The PDK used here is ASAP7 with modified .lib files: the timing, capacitance and power values were changed, while the .lef, .gds and wire RC files are unchanged. All results below are for the modified .lib, and differ from what the original PDK gives.

$ cat src/rtl/block_mover_if.sv
// Handshake bundle between the game controller and the moving-block generator.
// The controller drives the master side; block_mover sits on the slave side.
interface block_mover_if;
  logic       start_level;
  logic [3:0] block_size_in;
  logic [1:0] speed;
  logic       stop_btn;
  logic [8:0] curr_block_start;
  logic [8:0] curr_block_end;
  logic [3:0] curr_block_size;
  logic       stop_true;
  logic       moving;

  modport master (
    output start_level, block_size_in, speed, stop_btn,
    input  curr_block_start, curr_block_end, curr_block_size, stop_true, moving
  );

  modport slave (
    input  start_level, block_size_in, speed, stop_btn,
    output curr_block_start, curr_block_end, curr_block_size, stop_true, moving
  );
endinterface

$ cat src/rtl/block_mover.sv
// Moving block of the block-stacker game: slides across the playfield, bounces off the
// walls at a programmable tick rate and freezes on a rising edge of the stop button.
module block_mover #(
  parameter int unsigned SCREEN_W = 320,
  parameter int unsigned CELL_W   = 16,
  parameter int unsigned STEP_PX  = 16,
  parameter int unsigned TICK_DIV = 1666666
) (
  input logic          clk,
  input logic          reset,
  block_mover_if.slave bus
);

  localparam int unsigned MaxCells = SCREEN_W / CELL_W;
  localparam int unsigned CntW     = $clog2(TICK_DIV + 1);

  typedef enum logic [1:0] {StIdle, StMove, StStopped} state_e;

  state_e          state_q;
  logic            dir_left_q;
  logic [1:0]      speed_q;
  logic [CntW-1:0] cnt_q;
  logic            stop_prev_q;
  logic [8:0]      start_q;
  logic [8:0]      end_q;
  logic [3:0]      size_q;
  logic            stop_true_q;
  logic            moving_q;

  logic [3:0]      size_new;
  logic [8:0]      width_new;
  logic [8:0]      width_cur;
  int unsigned     period;
  logic [CntW-1:0] period_m1;
  logic            tick;
  logic            stop_edge;
  logic            fits_right;
  logic            can_left;
  logic [8:0]      step_start;
  logic            step_dir_left;

  assign size_new  = (32'(bus.block_size_in) > MaxCells) ? 4'(MaxCells) : bus.block_size_in;
  assign width_new = 9'(32'(size_new) * CELL_W);
  assign width_cur = 9'(32'(size_q) * CELL_W);

  // A shift that underflows to zero degrades to a step every cycle.
  assign period    = TICK_DIV >> speed_q;
  assign period_m1 = (period == 0) ? '0 : CntW'(period - 1);
  assign tick      = (cnt_q == period_m1);
  assign stop_edge = bus.stop_btn & ~stop_prev_q;

  // Compared in 32 bits so start+width+step cannot wrap the 9-bit position.
  assign fits_right = (32'(start_q) + 32'(width_cur) + STEP_PX) <= SCREEN_W;
  assign can_left   = 32'(start_q) >= STEP_PX;

  always_comb begin
    step_start    = start_q;
    step_dir_left = dir_left_q;
    if (!dir_left_q) begin
      if (fits_right) begin
        step_start = start_q + 9'(STEP_PX);
      end else begin
        step_dir_left = 1'b1;
        if (can_left) step_start = start_q - 9'(STEP_PX);
      end
    end else begin
      if (can_left) begin
        step_start = start_q - 9'(STEP_PX);
      end else begin
        step_dir_left = 1'b0;
        if (fits_right) step_start = start_q + 9'(STEP_PX);
      end
    end
  end

  always_ff @(posedge clk) begin
    if (reset) begin
      state_q     <= StIdle;
      dir_left_q  <= 1'b0;
      speed_q     <= '0;
      cnt_q       <= '0;
      stop_prev_q <= 1'b0;
      start_q     <= '0;
      end_q       <= '0;
      size_q      <= '0;
      stop_true_q <= 1'b0;
      moving_q    <= 1'b0;
    end else begin
      stop_prev_q <= bus.stop_btn;
      if (bus.start_level) begin
        stop_true_q <= 1'b0;
        if (size_new != '0) begin
          state_q    <= StMove;
          moving_q   <= 1'b1;
          dir_left_q <= 1'b0;
          speed_q    <= bus.speed;
          cnt_q      <= '0;
          size_q     <= size_new;
          start_q    <= '0;
          end_q      <= width_new - 9'd1;
        end else begin
          // Zero-size block means game over: park in idle, position held.
          state_q  <= StIdle;
          moving_q <= 1'b0;
        end
      end else begin
        case (state_q)
          StMove: begin
            if (stop_edge) begin
              state_q     <= StStopped;
              stop_true_q <= 1'b1;
              moving_q    <= 1'b0;
              cnt_q       <= '0;
            end else if (tick) begin
              cnt_q      <= '0;
              dir_left_q <= step_dir_left;
              start_q    <= step_start;
              end_q      <= step_start + width_cur - 9'd1;
            end else begin
              cnt_q <= cnt_q + CntW'(1);
            end
          end
          StIdle, StStopped: ;
          default: state_q <= StIdle;
        endcase
      end
    end
  end

  assign bus.curr_block_start = start_q;
  assign bus.curr_block_end   = end_q;
  assign bus.curr_block_size  = size_q;
  assign bus.stop_true        = stop_true_q;
  assign bus.moving           = moving_q;

endmodule

$ cat src/flat_wrapper.sv
// flat-port wrapper written by rule: the top's interface ports become plain ports
module block_mover_flat 
#(
  parameter int unsigned SCREEN_W = 320,
  parameter int unsigned CELL_W   = 16,
  parameter int unsigned STEP_PX  = 16,
  parameter int unsigned TICK_DIV = 1666666
)
  (clk, reset, bus_start_level, bus_block_size_in, bus_speed, bus_stop_btn, bus_curr_block_start, bus_curr_block_end, bus_curr_block_size, bus_stop_true, bus_moving);
  block_mover_if bus_i ();
  input logic clk;
  input logic reset;
  input wire logic [$bits(bus_i.start_level)-1:0] bus_start_level;
  input wire logic [$bits(bus_i.block_size_in)-1:0] bus_block_size_in;
  input wire logic [$bits(bus_i.speed)-1:0] bus_speed;
  input wire logic [$bits(bus_i.stop_btn)-1:0] bus_stop_btn;
  output wire logic [$bits(bus_i.curr_block_start)-1:0] bus_curr_block_start;
  output wire logic [$bits(bus_i.curr_block_end)-1:0] bus_curr_block_end;
  output wire logic [$bits(bus_i.curr_block_size)-1:0] bus_curr_block_size;
  output wire logic [$bits(bus_i.stop_true)-1:0] bus_stop_true;
  output wire logic [$bits(bus_i.moving)-1:0] bus_moving;
  assign bus_i.start_level = bus_start_level;
  assign bus_i.block_size_in = bus_block_size_in;
  assign bus_i.speed = bus_speed;
  assign bus_i.stop_btn = bus_stop_btn;
  assign bus_curr_block_start = bus_i.curr_block_start;
  assign bus_curr_block_end = bus_i.curr_block_end;
  assign bus_curr_block_size = bus_i.curr_block_size;
  assign bus_stop_true = bus_i.stop_true;
  assign bus_moving = bus_i.moving;
  block_mover #(.SCREEN_W(SCREEN_W), .CELL_W(CELL_W), .STEP_PX(STEP_PX), .TICK_DIV(TICK_DIV)) u_core (.clk(clk), .reset(reset), .bus(bus_i));
endmodule
$ cat config.mk
export PLATFORM = asap7
export DESIGN_NAME = block_mover_flat
export DESIGN_NICKNAME = d
export VERILOG_FILES = /design/src/rtl/block_mover_if.sv /design/src/rtl/block_mover.sv /design/src/flat_wrapper.sv
export SDC_FILE = /design/constraint.sdc
export NUM_CORES = 1
export LEC_CHECK = 0
export BUFFER_PORTS_ARGS = -buffer_cell BUFx4_ASAP7_75t_R
export CAP_MARGIN = 20
export CORE_MARGIN = 0.75
export CORE_UTILIZATION = 60
export CORNER = WC
export CTS_CLUSTER_DIAMETER = 15
export DETAILED_ROUTE_END_ITERATION = 16
export PLACE_DENSITY = 0.85
export REMOVE_ABC_BUFFERS = 1
export SLEW_MARGIN = 20
export SYNTH_ARGS = -nofsm -noshare
export SYNTH_HDL_FRONTEND = slang
export SYNTH_SLANG_ARGS = --single-unit
export WC_NLDM_LIB_FILES = /design/modified/asap7sc7p5t_AO_RVT_SS_nldm_211120.lib /design/modified/asap7sc7p5t_INVBUF_RVT_SS_nldm_220122.lib /design/modified/asap7sc7p5t_OA_RVT_SS_nldm_211120.lib /design/modified/asap7sc7p5t_SIMPLE_RVT_SS_nldm_211120.lib /design/modified/asap7sc7p5t_SEQ_RVT_SS_nldm_220123.lib
$ cat constraint.sdc
# times in ps, capacitances in fF
create_clock -name clk -period 960 [get_ports clk]
set_input_delay 48 -clock clk [delete_from_list [all_inputs] [get_ports clk]]
set_output_delay 48 -clock clk [all_outputs]
set_load 1 [all_outputs]
$ cat asap7_excerpts/config.mk
# Some lines of asap7/config.mk
# The design's config.mk overrides what is set with ?=.
export DONT_USE_CELLS          = *x1p*_ASAP7* *xp*_ASAP7*
export DONT_USE_CELLS          += SDF* ICG*
export IO_PLACER_H             ?= M4
export IO_PLACER_V             ?= M5
export PLACE_DENSITY ?= 0.60
export MIN_ROUTING_LAYER       ?= M2
export MIN_CLK_ROUTING_LAYER   ?= M4
export MAX_ROUTING_LAYER       ?= M7
$ cat asap7_excerpts/tech.lef
# Some lines of asap7/lef/asap7_tech_1x_201209.lef
LAYER M2
  TYPE ROUTING ;
  DIRECTION HORIZONTAL ;
  WIDTH 0.018 ;
  PITCH 0.045 0.036 ;
END M2
LAYER M3
  TYPE ROUTING ;
  DIRECTION VERTICAL ;
  PITCH 0.036 ;
  WIDTH 0.018 ;
END M3
LAYER M4
  TYPE ROUTING ;
  DIRECTION HORIZONTAL ;
  PITCH 0.048 ;
  WIDTH 0.024 ;
END M4
LAYER M5
  TYPE ROUTING ;
  DIRECTION VERTICAL ;
  PITCH 0.048 ;
  WIDTH 0.024 ;
END M5
LAYER M6
  TYPE ROUTING ;
  DIRECTION HORIZONTAL ;
  PITCH 0.064 ;
  WIDTH 0.032 ;
END M6
LAYER M7
  TYPE ROUTING ;
  DIRECTION VERTICAL ;
  PITCH 0.064 ;
  WIDTH 0.032 ;
  TYPE ROUTING ;
  DIRECTION VERTICAL ;
END M7
# Some lines of asap7/lef/asap7sc7p5t_28_R_1x_220121a.lef
SITE asap7sc7p5t
  CLASS CORE ;
  SIZE 0.054 BY 0.270 ;
END asap7sc7p5t
$ cat asap7_excerpts/setRC.tcl
# Some lines of asap7/setRC.tcl
# kohm/um and fF/um, for estimates until the routed wires are extracted.
set_layer_rc -layer M2 -resistance 4.62311E-02 -capacitance 1.84542E-01
set_layer_rc -layer M3 -resistance 3.63251E-02 -capacitance 1.53955E-01
set_layer_rc -layer M4 -resistance 2.03083E-02 -capacitance 1.89434E-01
set_layer_rc -layer M5 -resistance 1.93005E-02 -capacitance 1.71593E-01
set_layer_rc -layer M6 -resistance 1.18619E-02 -capacitance 1.76146E-01
set_layer_rc -layer M7 -resistance 1.25311E-02 -capacitance 1.47030E-01
set_wire_rc -signal -resistance 3.23151E-02 -capacitance 1.73323E-01
set_wire_rc -clock -resistance 5.13971E-02 -capacitance 1.44549E-01
$ cat asap7_excerpts/modified/cells.lib
/* modified .lib (not the original values) */
/* Excerpt of the modified library that the flow read. It holds, for a selection of cell families,
   the type with the most instances after synthesis. Some cells of the worst setup path after
   synthesis are included. Delay tables are given for some arcs of that path, cut to the rows and
   columns near its slews and loads. Where several tables fit an arc's edges, the slowest sets its
   delay; tables that set no delay on this path are left out. The other tables are samples, cut to
   their first index points. All files have the units and conditions of the first. Other cells,
   attributes and tables are omitted. */
/* /design/modified/asap7sc7p5t_AO_RVT_SS_nldm_211120.lib (modified) */
library (asap7sc7p5t_AO_RVT_SS_nldm_211120) {
  delay_model : table_lookup;
  capacitive_load_unit (1,ff);
  leakage_power_unit : "1pW";
  time_unit : "1ps";
  voltage_unit : "1V";
  input_threshold_pct_fall : 50;
  input_threshold_pct_rise : 50;
  nom_voltage : 0.63;
  output_threshold_pct_fall : 50;
  output_threshold_pct_rise : 50;
  slew_lower_threshold_pct_fall : 10;
  slew_lower_threshold_pct_rise : 10;
  slew_upper_threshold_pct_fall : 90;
  slew_upper_threshold_pct_rise : 90;
  lu_table_template (delay_template_7x7_x1) {
    variable_1 : input_net_transition;
    variable_2 : total_output_net_capacitance;
  }
  cell (AO21x1_ASAP7_75t_R) {
    area : 0.08748;
    leakage_power () {
      value : 2138.06;
    }
    pin (Y) {
      direction : output;
      function : "(A1 * A2) + (B)";
    }
    pin (A1) {
      direction : input;
      capacitance : 0.581392;
      rise_capacitance : 0.581392;
      fall_capacitance : 0.572978;
    }
    pin (A2) {
      direction : input;
      capacitance : 0.596925;
      rise_capacitance : 0.596656;
      fall_capacitance : 0.596925;
    }
    pin (B) {
      direction : input;
      capacitance : 0.597929;
      rise_capacitance : 0.593635;
      fall_capacitance : 0.597929;
    }
  }
  cell (AOI221x1_ASAP7_75t_R) {
    area : 0.20412;
    pin (Y) {
      direction : output;
      function : "(!A1 * !B1 * !C) + (!A1 * !B2 * !C) + (!A2 * !B1 * !C) + (!A2 * !B2 * !C)";
      timing () {
        related_pin : "A1";
        timing_sense : negative_unate;
        timing_type : combinational;
        when : "(A2 * B1 * !B2 * !C)";
        cell_rise (delay_template_7x7_x1) {
          index_1 ("20, 40, 80");
          index_2 ("1.44, 2.88, 5.76");
          values ( \
            "39.0626, 56.145, 90.0323", \
            "43.885, 60.9283, 95.0059", \
            "50.546, 69.5512, 103.832" \
          );
        }
      }
    }
    pin (A1) {
      direction : input;
      capacitance : 0.927598;
      rise_capacitance : 0.913977;
      fall_capacitance : 0.927598;
    }
    pin (A2) {
      direction : input;
      capacitance : 0.876573;
      rise_capacitance : 0.872162;
      fall_capacitance : 0.876573;
    }
    pin (B1) {
      direction : input;
      capacitance : 0.929011;
      rise_capacitance : 0.919625;
      fall_capacitance : 0.929011;
    }
    pin (B2) {
      direction : input;
      capacitance : 0.883923;
      rise_capacitance : 0.880632;
      fall_capacitance : 0.883923;
    }
    pin (C) {
      direction : input;
      capacitance : 0.922782;
      rise_capacitance : 0.922782;
      fall_capacitance : 0.920868;
    }
  }
}
/* /design/modified/asap7sc7p5t_INVBUF_RVT_SS_nldm_220122.lib (modified) */
library (asap7sc7p5t_INVBUF_RVT_SS_nldm_211120) {
  lu_table_template (delay_template_7x7_x1) {
    variable_1 : input_net_transition;
    variable_2 : total_output_net_capacitance;
  }
  cell (BUFx2_ASAP7_75t_R) {
    area : 0.0729;
    leakage_power () {
      value : 1904.76;
    }
    pin (Y) {
      direction : output;
      function : "A";
    }
    pin (A) {
      direction : input;
      capacitance : 0.5065;
      rise_capacitance : 0.5065;
      fall_capacitance : 0.506375;
    }
  }
  cell (BUFx6f_ASAP7_75t_R) {
    area : 0.1458;
    pin (Y) {
      direction : output;
      function : "A";
      timing () {
        related_pin : "A";
        timing_sense : positive_unate;
        timing_type : combinational;
        cell_fall (delay_template_7x7_x1) {
          index_1 ("20, 40, 80");
          index_2 ("5.76, 11.52");
          values ( \
            "38.9529, 45.7841", \
            "47.3064, 54.1018", \
            "59.876, 67.0768" \
          );
        }
      }
    }
    pin (A) {
      direction : input;
      capacitance : 1.11924;
      rise_capacitance : 1.11924;
      fall_capacitance : 1.11802;
    }
  }
  cell (INVx1_ASAP7_75t_R) {
    area : 0.04374;
    leakage_power () {
      value : 1060.74;
    }
    pin (Y) {
      direction : output;
      function : "!A";
      timing () {
        related_pin : "A";
        timing_sense : negative_unate;
        timing_type : combinational;
        cell_rise (delay_template_7x7_x1) {
          index_1 ("5, 10, 20");
          index_2 ("0.72, 1.44");
          values ( \
            "8.34627, 12.2836", \
            "9.83262, 13.7971", \
            "12.7764, 16.8242" \
          );
        }
      }
    }
    pin (A) {
      direction : input;
      capacitance : 0.74082;
      rise_capacitance : 0.74082;
      fall_capacitance : 0.739983;
    }
  }
}
/* /design/modified/asap7sc7p5t_OA_RVT_SS_nldm_211120.lib (modified) */
library (asap7sc7p5t_OA_RVT_SS_nldm_211120) {
  lu_table_template (delay_template_7x7_x1) {
    variable_1 : input_net_transition;
    variable_2 : total_output_net_capacitance;
  }
  cell (OA211x2_ASAP7_75t_R) {
    area : 0.11664;
    pin (Y) {
      direction : output;
      function : "(A1 * B * C) + (A2 * B * C)";
      timing () {
        related_pin : "A2";
        timing_sense : positive_unate;
        timing_type : combinational;
        cell_rise (delay_template_7x7_x1) {
          index_1 ("10, 20, 40");
          index_2 ("1.44, 2.88, 5.76");
          values ( \
            "32.8428, 38.3495, 47.611", \
            "35.3098, 40.8133, 50.0696", \
            "40.6496, 46.1384, 55.3882" \
          );
        }
      }
    }
    pin (A1) {
      direction : input;
      capacitance : 0.678777;
      rise_capacitance : 0.675081;
      fall_capacitance : 0.678777;
    }
    pin (A2) {
      direction : input;
      capacitance : 0.722105;
      rise_capacitance : 0.722105;
      fall_capacitance : 0.72143;
    }
    pin (B) {
      direction : input;
      capacitance : 0.547413;
      rise_capacitance : 0.547413;
      fall_capacitance : 0.539902;
    }
    pin (C) {
      direction : input;
      capacitance : 0.562734;
      rise_capacitance : 0.562734;
      fall_capacitance : 0.552404;
    }
  }
  cell (OA21x2_ASAP7_75t_R) {
    area : 0.10206;
    leakage_power () {
      value : 3643.69;
    }
    pin (Y) {
      direction : output;
      function : "(A1 * B) + (A2 * B)";
    }
    pin (A1) {
      direction : input;
      capacitance : 0.769508;
      rise_capacitance : 0.762496;
      fall_capacitance : 0.769508;
    }
    pin (A2) {
      direction : input;
      capacitance : 0.814386;
      rise_capacitance : 0.814386;
      fall_capacitance : 0.813217;
    }
    pin (B) {
      direction : input;
      capacitance : 0.797412;
      rise_capacitance : 0.797412;
      fall_capacitance : 0.78832;
    }
  }
}
/* /design/modified/asap7sc7p5t_SIMPLE_RVT_SS_nldm_211120.lib (modified) */
library (asap7sc7p5t_SIMPLE_RVT_SS_nldm_211120) {
  lu_table_template (delay_template_7x7_x1) {
    variable_1 : input_net_transition;
    variable_2 : total_output_net_capacitance;
  }
  power_lut_template (power_template_7x7_x1) {
    variable_1 : input_transition_time;
    variable_2 : total_output_net_capacitance;
  }
  cell (AND2x2_ASAP7_75t_R) {
    area : 0.08748;
    leakage_power () {
      value : 1535.75;
    }
    pin (Y) {
      direction : output;
      function : "(A * B)";
      timing () {
        related_pin : "B";
        timing_sense : positive_unate;
        timing_type : combinational;
        cell_rise (delay_template_7x7_x1) {
          index_1 ("80, 160, 320");
          index_2 ("1.44, 2.88, 5.76");
          values ( \
            "36.7601, 41.1757, 48.9162", \
            "46.3875, 50.9816, 58.5907", \
            "58.7989, 63.9068, 71.9373" \
          );
        }
      }
    }
    pin (A) {
      direction : input;
      capacitance : 0.58622;
      rise_capacitance : 0.58622;
      fall_capacitance : 0.572672;
    }
    pin (B) {
      direction : input;
      capacitance : 0.642408;
      rise_capacitance : 0.641753;
      fall_capacitance : 0.642408;
    }
  }
  cell (FAx1_ASAP7_75t_R) {
    area : 0.20412;
    leakage_power () {
      value : 2241.77;
    }
    pin (CON) {
      direction : output;
      function : "(!A * !B) + (!A * !CI) + (!B * !CI)";
    }
    pin (SN) {
      direction : output;
      function : "(A * B * !CI) + (A * !B * CI) + (!A * B * CI) + (!A * !B * !CI)";
    }
    pin (A) {
      direction : input;
      capacitance : 1.81593;
      rise_capacitance : 1.81593;
      fall_capacitance : 1.81237;
    }
    pin (B) {
      direction : input;
      capacitance : 1.98695;
      rise_capacitance : 1.98585;
      fall_capacitance : 1.98695;
    }
    pin (CI) {
      direction : input;
      capacitance : 1.50779;
      rise_capacitance : 1.50282;
      fall_capacitance : 1.50779;
    }
  }
  cell (MAJx2_ASAP7_75t_R) {
    area : 0.13122;
    pin (Y) {
      direction : output;
      function : "(A * B) + (A * C) + (B * C)";
      timing () {
        related_pin : "C";
        timing_sense : positive_unate;
        timing_type : combinational;
        when : "(!A * B)";
        cell_fall (delay_template_7x7_x1) {
          index_1 ("10, 20, 40, 80");
          index_2 ("1.44, 2.88");
          values ( \
            "31.9487, 36.0405", \
            "34.1844, 38.2654", \
            "38.1842, 42.2579", \
            "44.781, 48.9918" \
          );
        }
      }
    }
    pin (A) {
      direction : input;
      capacitance : 0.60035;
      rise_capacitance : 0.600042;
      fall_capacitance : 0.60035;
    }
    pin (B) {
      direction : input;
      capacitance : 1.12993;
      rise_capacitance : 1.12086;
      fall_capacitance : 1.12993;
    }
    pin (C) {
      direction : input;
      capacitance : 0.953231;
      rise_capacitance : 0.953231;
      fall_capacitance : 0.951387;
    }
  }
  cell (NAND2x1_ASAP7_75t_R) {
    area : 0.08748;
    leakage_power () {
      value : 785.323;
    }
    pin (Y) {
      direction : output;
      function : "(!A) + (!B)";
      timing () {
        related_pin : "A";
        timing_sense : negative_unate;
        timing_type : combinational;
        cell_fall (delay_template_7x7_x1) {
          index_1 ("40, 80");
          index_2 ("1.44, 2.88, 5.76");
          values ( \
            "20.8594, 27.6296, 39.618", \
            "26.7337, 35.0434, 48.9248" \
          );
        }
      }
      internal_power () {
        related_pin : "B";
        rise_power (power_template_7x7_x1) {
          index_1 ("5, 10");
          index_2 ("0.72, 1.44, 2.88");
          values ( \
            "0.174962, 0.180435, 0.184416", \
            "0.167777, 0.174629, 0.179375" \
          );
        }
      }
    }
    pin (A) {
      direction : input;
      capacitance : 1.05438;
      rise_capacitance : 1.05438;
      fall_capacitance : 1.01736;
    }
    pin (B) {
      direction : input;
      capacitance : 1.05387;
      rise_capacitance : 1.05376;
      fall_capacitance : 1.05387;
    }
  }
  cell (NOR2x1_ASAP7_75t_R) {
    area : 0.08748;
    leakage_power () {
      value : 933.246;
    }
    pin (Y) {
      direction : output;
      function : "(!A * !B)";
      timing () {
        related_pin : "A";
        timing_sense : negative_unate;
        timing_type : combinational;
        cell_rise (delay_template_7x7_x1) {
          index_1 ("5, 10");
          index_2 ("0.72, 1.44");
          values ( \
            "10.3191, 13.7602", \
            "11.5268, 14.9934" \
          );
        }
      }
    }
    pin (A) {
      direction : input;
      capacitance : 1.30688;
      rise_capacitance : 1.2692;
      fall_capacitance : 1.30688;
    }
    pin (B) {
      direction : input;
      capacitance : 1.32836;
      rise_capacitance : 1.32836;
      fall_capacitance : 1.32596;
    }
  }
  cell (OR3x1_ASAP7_75t_R) {
    area : 0.08748;
    leakage_power () {
      value : 1550.24;
    }
    pin (Y) {
      direction : output;
      function : "(A) + (B) + (C)";
      timing () {
        related_pin : "A";
        timing_sense : positive_unate;
        timing_type : combinational;
        cell_rise (delay_template_7x7_x1) {
          index_1 ("5, 10, 20");
          index_2 ("0.72, 1.44, 2.88");
          values ( \
            "19.8283, 24.8515, 34.4771", \
            "21.6259, 26.6738, 36.3447", \
            "25.2107, 30.2318, 39.7928" \
          );
        }
      }
    }
    pin (A) {
      direction : input;
      capacitance : 0.593113;
      rise_capacitance : 0.593113;
      fall_capacitance : 0.592314;
    }
    pin (B) {
      direction : input;
      capacitance : 0.551775;
      rise_capacitance : 0.544654;
      fall_capacitance : 0.551775;
    }
    pin (C) {
      direction : input;
      capacitance : 0.552338;
      rise_capacitance : 0.542689;
      fall_capacitance : 0.552338;
    }
  }
  cell (TIELOx1_ASAP7_75t_R) {
    area : 0.04374;
    leakage_power () {
      value : 1.68032;
    }
    pin (L) {
      direction : output;
      function : "0";
    }
  }
  cell (XNOR2x2_ASAP7_75t_R) {
    area : 0.16038;
    leakage_power () {
      value : 3870.35;
    }
    pin (Y) {
      direction : output;
      function : "(A * B) + (!A * !B)";
      timing () {
        related_pin : "B";
        timing_sense : negative_unate;
        timing_type : combinational;
        when : "!A";
        cell_rise (delay_template_7x7_x1) {
          index_1 ("5, 10, 20");
          index_2 ("1.44, 2.88");
          values ( \
            "37.4757, 42.0815", \
            "38.5603, 43.1693", \
            "41.1672, 45.7691" \
          );
        }
      }
      internal_power () {
        related_pin : "B";
        when : "!A";
        rise_power (power_template_7x7_x1) {
          index_1 ("5, 10, 20");
          index_2 ("1.44, 2.88");
          values ( \
            "0.421292, 0.427302", \
            "0.417437, 0.423321", \
            "0.413634, 0.419552" \
          );
        }
      }
    }
    pin (A) {
      direction : input;
      capacitance : 1.24502;
      rise_capacitance : 1.2439;
      fall_capacitance : 1.24502;
    }
    pin (B) {
      direction : input;
      capacitance : 1.18513;
      rise_capacitance : 1.18513;
      fall_capacitance : 1.06763;
    }
  }
}
/* /design/modified/asap7sc7p5t_SEQ_RVT_SS_nldm_220123.lib (modified) */
library (asap7sc7p5t_SEQ_RVT_SS_nldm_220123) {
  lu_table_template (delay_template_7x7) {
    variable_1 : input_net_transition;
    variable_2 : total_output_net_capacitance;
  }
  power_lut_template (passive_power_template_7x1) {
    variable_1 : input_transition_time;
  }
  cell (DFFHQNx1_ASAP7_75t_R) {
    area : 0.2916;
    leakage_power () {
      value : 3085.28;
    }
    pin (QN) {
      direction : output;
      function : "IQN";
      timing () {
        related_pin : "CLK";
        timing_sense : non_unate;
        timing_type : rising_edge;
        cell_fall (delay_template_7x7) {
          index_1 ("5, 10");
          index_2 ("0.72, 1.44");
          values ( \
            "91.0052, 101.972", \
            "93.3982, 104.359" \
          );
        }
      }
    }
    pin (CLK) {
      direction : input;
      capacitance : 0.594029;
      rise_capacitance : 0.593934;
      fall_capacitance : 0.594029;
      internal_power () {
        when : "(!D * !QN)";
        fall_power (passive_power_template_7x1) {
          index_1 ("5, 10, 20");
          values ( \
            "0.491919, 0.489627, 0.485161" \
          );
        }
      }
    }
    pin (D) {
      direction : input;
      capacitance : 0.697886;
      rise_capacitance : 0.697886;
      fall_capacitance : 0.689814;
    }
    ff (IQN,IQNN) {
      clocked_on : "CLK";
      next_state : "!D";
    }
  }
}
Results with the modified .lib:
Use of the excerpt's cells after synthesis --
Cells by type:
- DFFHQNx1 | number 45, area 13.122 um2
- INVx1 | number 35, area 1.531 um2
- NAND2x1 | number 28, area 2.449 um2
- BUFx2 | number 27, area 1.968 um2
- AND2x2 | number 26, area 2.274 um2
- OR3x1 | number 21, area 1.837 um2
- OA21x2 | number 18, area 1.837 um2
- AO21x1 | number 17, area 1.487 um2
- XNOR2x2 | number 15, area 2.406 um2
- OA211x2 | number 15, area 1.750 um2
- NOR2x1 | number 12, area 1.050 um2
- BUFx6f | number 5, area 0.729 um2
- AOI221x1 | number 2, area 0.408 um2
- FAx1 | number 2, area 0.408 um2
- MAJx2 | number 2, area 0.262 um2
- TIELOx1 | number 1, area 0.044 um2
- other types (23) | number 105, area 12.218 um2
- total | number 376, area 45.781 um2

Worst setup path after synthesis, arc by arc --
Ideal clock, no wire load.
Launch: path kind flip-flop to flip-flop, launch clock arrival 0.0 ps
Arcs:
- DFFHQNx1 | arc CLK -> QN, edge in and out rise -> fall, slew at the input 0.0 ps, output load 1.12 fF, arc delay 94.7 ps
- BUFx6f | arc A -> Y, edge in and out fall -> fall, slew at the input 47.3 ps, output load 9.86 fF, arc delay 54.5 ps
- OAI22x1 | arc B2 -> Y, edge in and out fall -> rise, slew at the input 29.7 ps, output load 3.59 fF, arc delay 37.1 ps
- NAND2x1 | arc A -> Y, edge in and out rise -> fall, slew at the input 65.8 ps, output load 2.84 fF, arc delay 32.2 ps
- MAJx2 | arc C -> Y, edge in and out fall -> fall, slew at the input 35.2 ps, output load 1.51 fF, arc delay 37.4 ps
- FAx1 | arc CI -> CON, edge in and out fall -> rise, slew at the input 14.8 ps, output load 2.97 fF, arc delay 44.9 ps
- FAx1 | arc CON -> SN, edge in and out rise -> fall, slew at the input 94.9 ps, output load 1.34 fF, arc delay 31.3 ps
- AO21x1 | arc B -> Y, edge in and out fall -> fall, slew at the input 55.6 ps, output load 1.87 fF, arc delay 61.3 ps
- AO21x2 | arc B -> Y, edge in and out fall -> fall, slew at the input 34.1 ps, output load 3.82 fF, arc delay 66.6 ps
- AO21x2 | arc A2 -> Y, edge in and out fall -> fall, slew at the input 36.7 ps, output load 3.00 fF, arc delay 62.8 ps
- AOI221x1 | arc A1 -> Y, edge in and out fall -> rise, slew at the input 32.6 ps, output load 3.06 fF, arc delay 61.3 ps
- AND2x2 | arc B -> Y, edge in and out rise -> rise, slew at the input 103.9 ps, output load 2.24 fF, arc delay 42.1 ps
- XNOR2x2 | arc B -> Y, edge in and out rise -> fall, slew at the input 20.4 ps, output load 1.81 fF, arc delay 50.6 ps
- FAx1 | arc A -> CON, edge in and out fall -> rise, slew at the input 18.3 ps, output load 1.24 fF, arc delay 30.0 ps
- XNOR2x2 | arc A -> Y, edge in and out rise -> fall, slew at the input 51.0 ps, output load 1.07 fF, arc delay 55.5 ps
- XNOR2x2 | arc B -> Y, edge in and out fall -> rise, slew at the input 15.1 ps, output load 0.72 fF, arc delay 37.6 ps
- OA211x2 | arc A2 -> Y, edge in and out rise -> rise, slew at the input 13.1 ps, output load 0.76 fF, arc delay 31.0 ps
- OA21x2 | arc A1 -> Y, edge in and out rise -> rise, slew at the input 16.2 ps, output load 0.70 fF, arc delay 26.3 ps
At the end point: data arrival time 857.2 ps, data required time 922.8 ps, slack 65.6 ps

Results with the modified .lib:
==> run metrics <==
outcome finished clean; row count 32; TNS Setup 0 ps; Die X 10.2 µm; DP Cell Count 446; number of global-route vias before repair 3014; post-synthesis instance area 45.8 µm²; Seq/Total Area, Yosys 0.287; Worst Hold Path EP u_core.bus.curr_block_size[3]; critical path type register to register; height of the chip 10.2 µm; M2 usage 0.256; htree depth 2; Antenna diodes 0; Synth Register Bits 45; PD cells 1950 nW/µm²; yosys warns 1; largest net degree at the start of global routing 23; post-synth top area cell DFFHQNx1; total track usage 0.100; M4 Resource Use GR 0.0305; final instance area 50.6 µm²; Via density 7.25; count of different cell masters after synthesis 39; CP most frequent cell XNOR2x2; Leak 724 nW; GRT overflow 0; clock buffer depth 2; r2r startpoint u_core.bus.curr_block_start[5]; TritonCTS Buffers 5; WL/cell 1.75 µm; Crit-path slowest cell DFFHQNx1; CP required 1047 ps; most used flip-flop cell after synthesis DFFHQNx1; GR peak layer M2; Area after DPL 48.4 µm²; Syn Inst Count 376; WP data arrival 1027 ps; M3 usage 0.184; total power 98.9 µW; clk sinks 45; Resize count post-CTS 0; crit-path max cell delay 174 ps; Hold Path Origin bus_start_level; final core occ 0.674; Final Cycle Share 0.979; Hold Path Class input port to register; most frequent cell after synthesis DFFHQNx1; die area 105 µm²; Worst Skew 14.5 ps; Post-DRT Antenna Nets 0; Peak supply drop 0.765 mV; NumNets Final 422; WHS 11.9 ps; first-pass GRT wire length 1360 µm; core area 75.1 µm²; startpoint types register; Worst-path clk slew 93 ps; Post-Syn Area per Cell 0.122 µm²; Worst-Margin Slew 182 ps; I/O pins 34; share of cells above drive strength 1 0.406; R2R depth 15; number of max-cap violations 0; area grow syn2layout 10.6%; crit path setup slack, layout 20.0 ps; Layout Cells excl Fill 475; GPL Wtd Cong 0.547; DR vias 3446; Buffers on Ports 29; Pins Over Slew Limit 0; Total Wirelength 833 µm; R2R Path End u_core.bus.curr_block_end[7]; DR pass1 iterations 4; Cell Chain, Critical Path OAI22x1 > NAND2x1 > MAJx2 > FAx1 > AO21x1 > AO21x2 > AO21x2 > AOI221x1 > AND2x2 > XNOR2x2 > FAx1 > XNOR2x2 > XNOR2x2 > OA211x2 > OA21x2; hold path cells 3; reg2reg setup slack 20 ps; min Tclk post-route 940 ps; Skew-Pair Late Insertion Delay 113 ps; post-DP HPWL 619 µm; CP Capture Type register; ys async rst share 0; DRC viols 0; Synth area leaders DFFHQNx1, NAND2x1, XNOR2x2, AND2x2, AND3x1; top post-synthesis cells by count DFFHQNx1, INVx1, NAND2x1, BUFx2; Synth top area share 0.287; Initial Util 0.609; CTS root buffer BUFx2; Starting DRT DRC Count 79; CTS tree built; Setup Viol. Count Final 0; worst slack, placed 31.0 ps; Rel. slew slack 0.432; Max Fclk 1060 MHz; final hold vios 0; fillers 378; Crit Path Max Fanout 6
kinds of logic (layout without fill, tap and decap cells):
kind of cell | after synthesis | after routing | synth area share
other cells | 1 | 4 | 0.000955
flops | 45 | 45 | 0.287
fa+ha+maj | 4 | 4 | 0.0146
xor+xnor | 24 | 24 | 0.0844
simple gates | 147 | 147 | 0.296
compound gates | 85 | 85 | 0.220
buf+inv | 70 | 102 | 0.0975
registers in the layout, summed over array words and instances, names as in the netlist:
name                         cells
u_core.bus.curr_block_end        7
u_core.bus.curr_block_size       4
u_core.speed_q                   2
u_core.state_q                   2
u_core.cnt_q                    21
u_core.bus.moving                1
u_core.bus.curr_block_start      5
u_core.bus.stop_true             1
u_core.stop_prev_q               1
u_core.dir_left_q                1
worst max-delay path by stage:
stage                                         from                            to  cells after the start
detailed placement  u_core.bus.curr_block_start[5]  u_core.bus.curr_block_end[7]                     15
finish              u_core.bus.curr_block_start[5]  u_core.bus.curr_block_end[7]                     15
global placement    u_core.bus.curr_block_start[5]  u_core.bus.curr_block_end[7]                     15
floorplan            u_core.bus.curr_block_size[1]  u_core.bus.curr_block_end[7]                     15
global route        u_core.bus.curr_block_start[5]  u_core.bus.curr_block_end[7]                     15
CTS                 u_core.bus.curr_block_start[5]  u_core.bus.curr_block_end[7]                     15
routing by layer:
metal | routed length (µm) | part of all wire
M2 | 327 | 0.39
M3 | 382 | 0.46
M4 | 107 | 0.13
M5 | 16 | 0.019
M6 | 0 | 0
M7 | 0 | 0
repair_timing:
item,in CTS,in global routing
setup buffers,0,6
endpoints found under the setup margin,0,1
hold endpoints to repair,15,2
hold buffers,11,2
power by group:
part / internal (mW) / switching (mW)
logic: 0.0110 / 0.0114
clock network: 0.00809 / 0.0171
registers: 0.0494 / 0.00117
total: 0.0684 / 0.0297
area by class of cell:
class,instances,area (µm²),share of cell area
clock buffer,7,0.539,0.0107
sequential,45,13.1,0.259
timing repair buffer,58,5.10,0.101
tie,4,0.175,0.00346
clock inverter,1,0.0875,0.00173
inverter,36,1.59,0.0314
tap,64,1.87,0.0369
multi-input combinational,260,28.2,0.556
worst max-delay path, delay by kind of cell (launching register included):
| family | cells | cell delay (ps) |
|---|---|---|
| DFF | 1 | 174 |
| xor gates and xnor gates | 3 | 145 |
| and+or+nand+nor | 2 | 78 |
| adders and majority gates | 3 | 152 |
| AOI/OAI and AO/OA | 7 | 366 |
placed cells by master (no fill, tap or decap), types with 3 or more instances in the layout:
cell      netlist  routed
AND3x1         26      26
OR4x1          11      11
AO221x1         6       6
OR2x2          10      10
OR3x1          21      21
BUFx2          27      32
AOI21x1         5       5
AND2x2         26      26
OAI21x1         8       8
OA21x2         18      18
XNOR2x2        15      15
OA211x2        15      15
AND4x1          5       5
BUFx3           2       4
BUFx4           0      29
TIELOx1         1       4
NAND2x1        28      28
INVx1          35      35
XOR2x2          8       8
NOR2x1         12      12
AO21x1         17      17
OR5x1           3       3
DFFHQNx1       45      45
(Power assumes the default switching activity.)
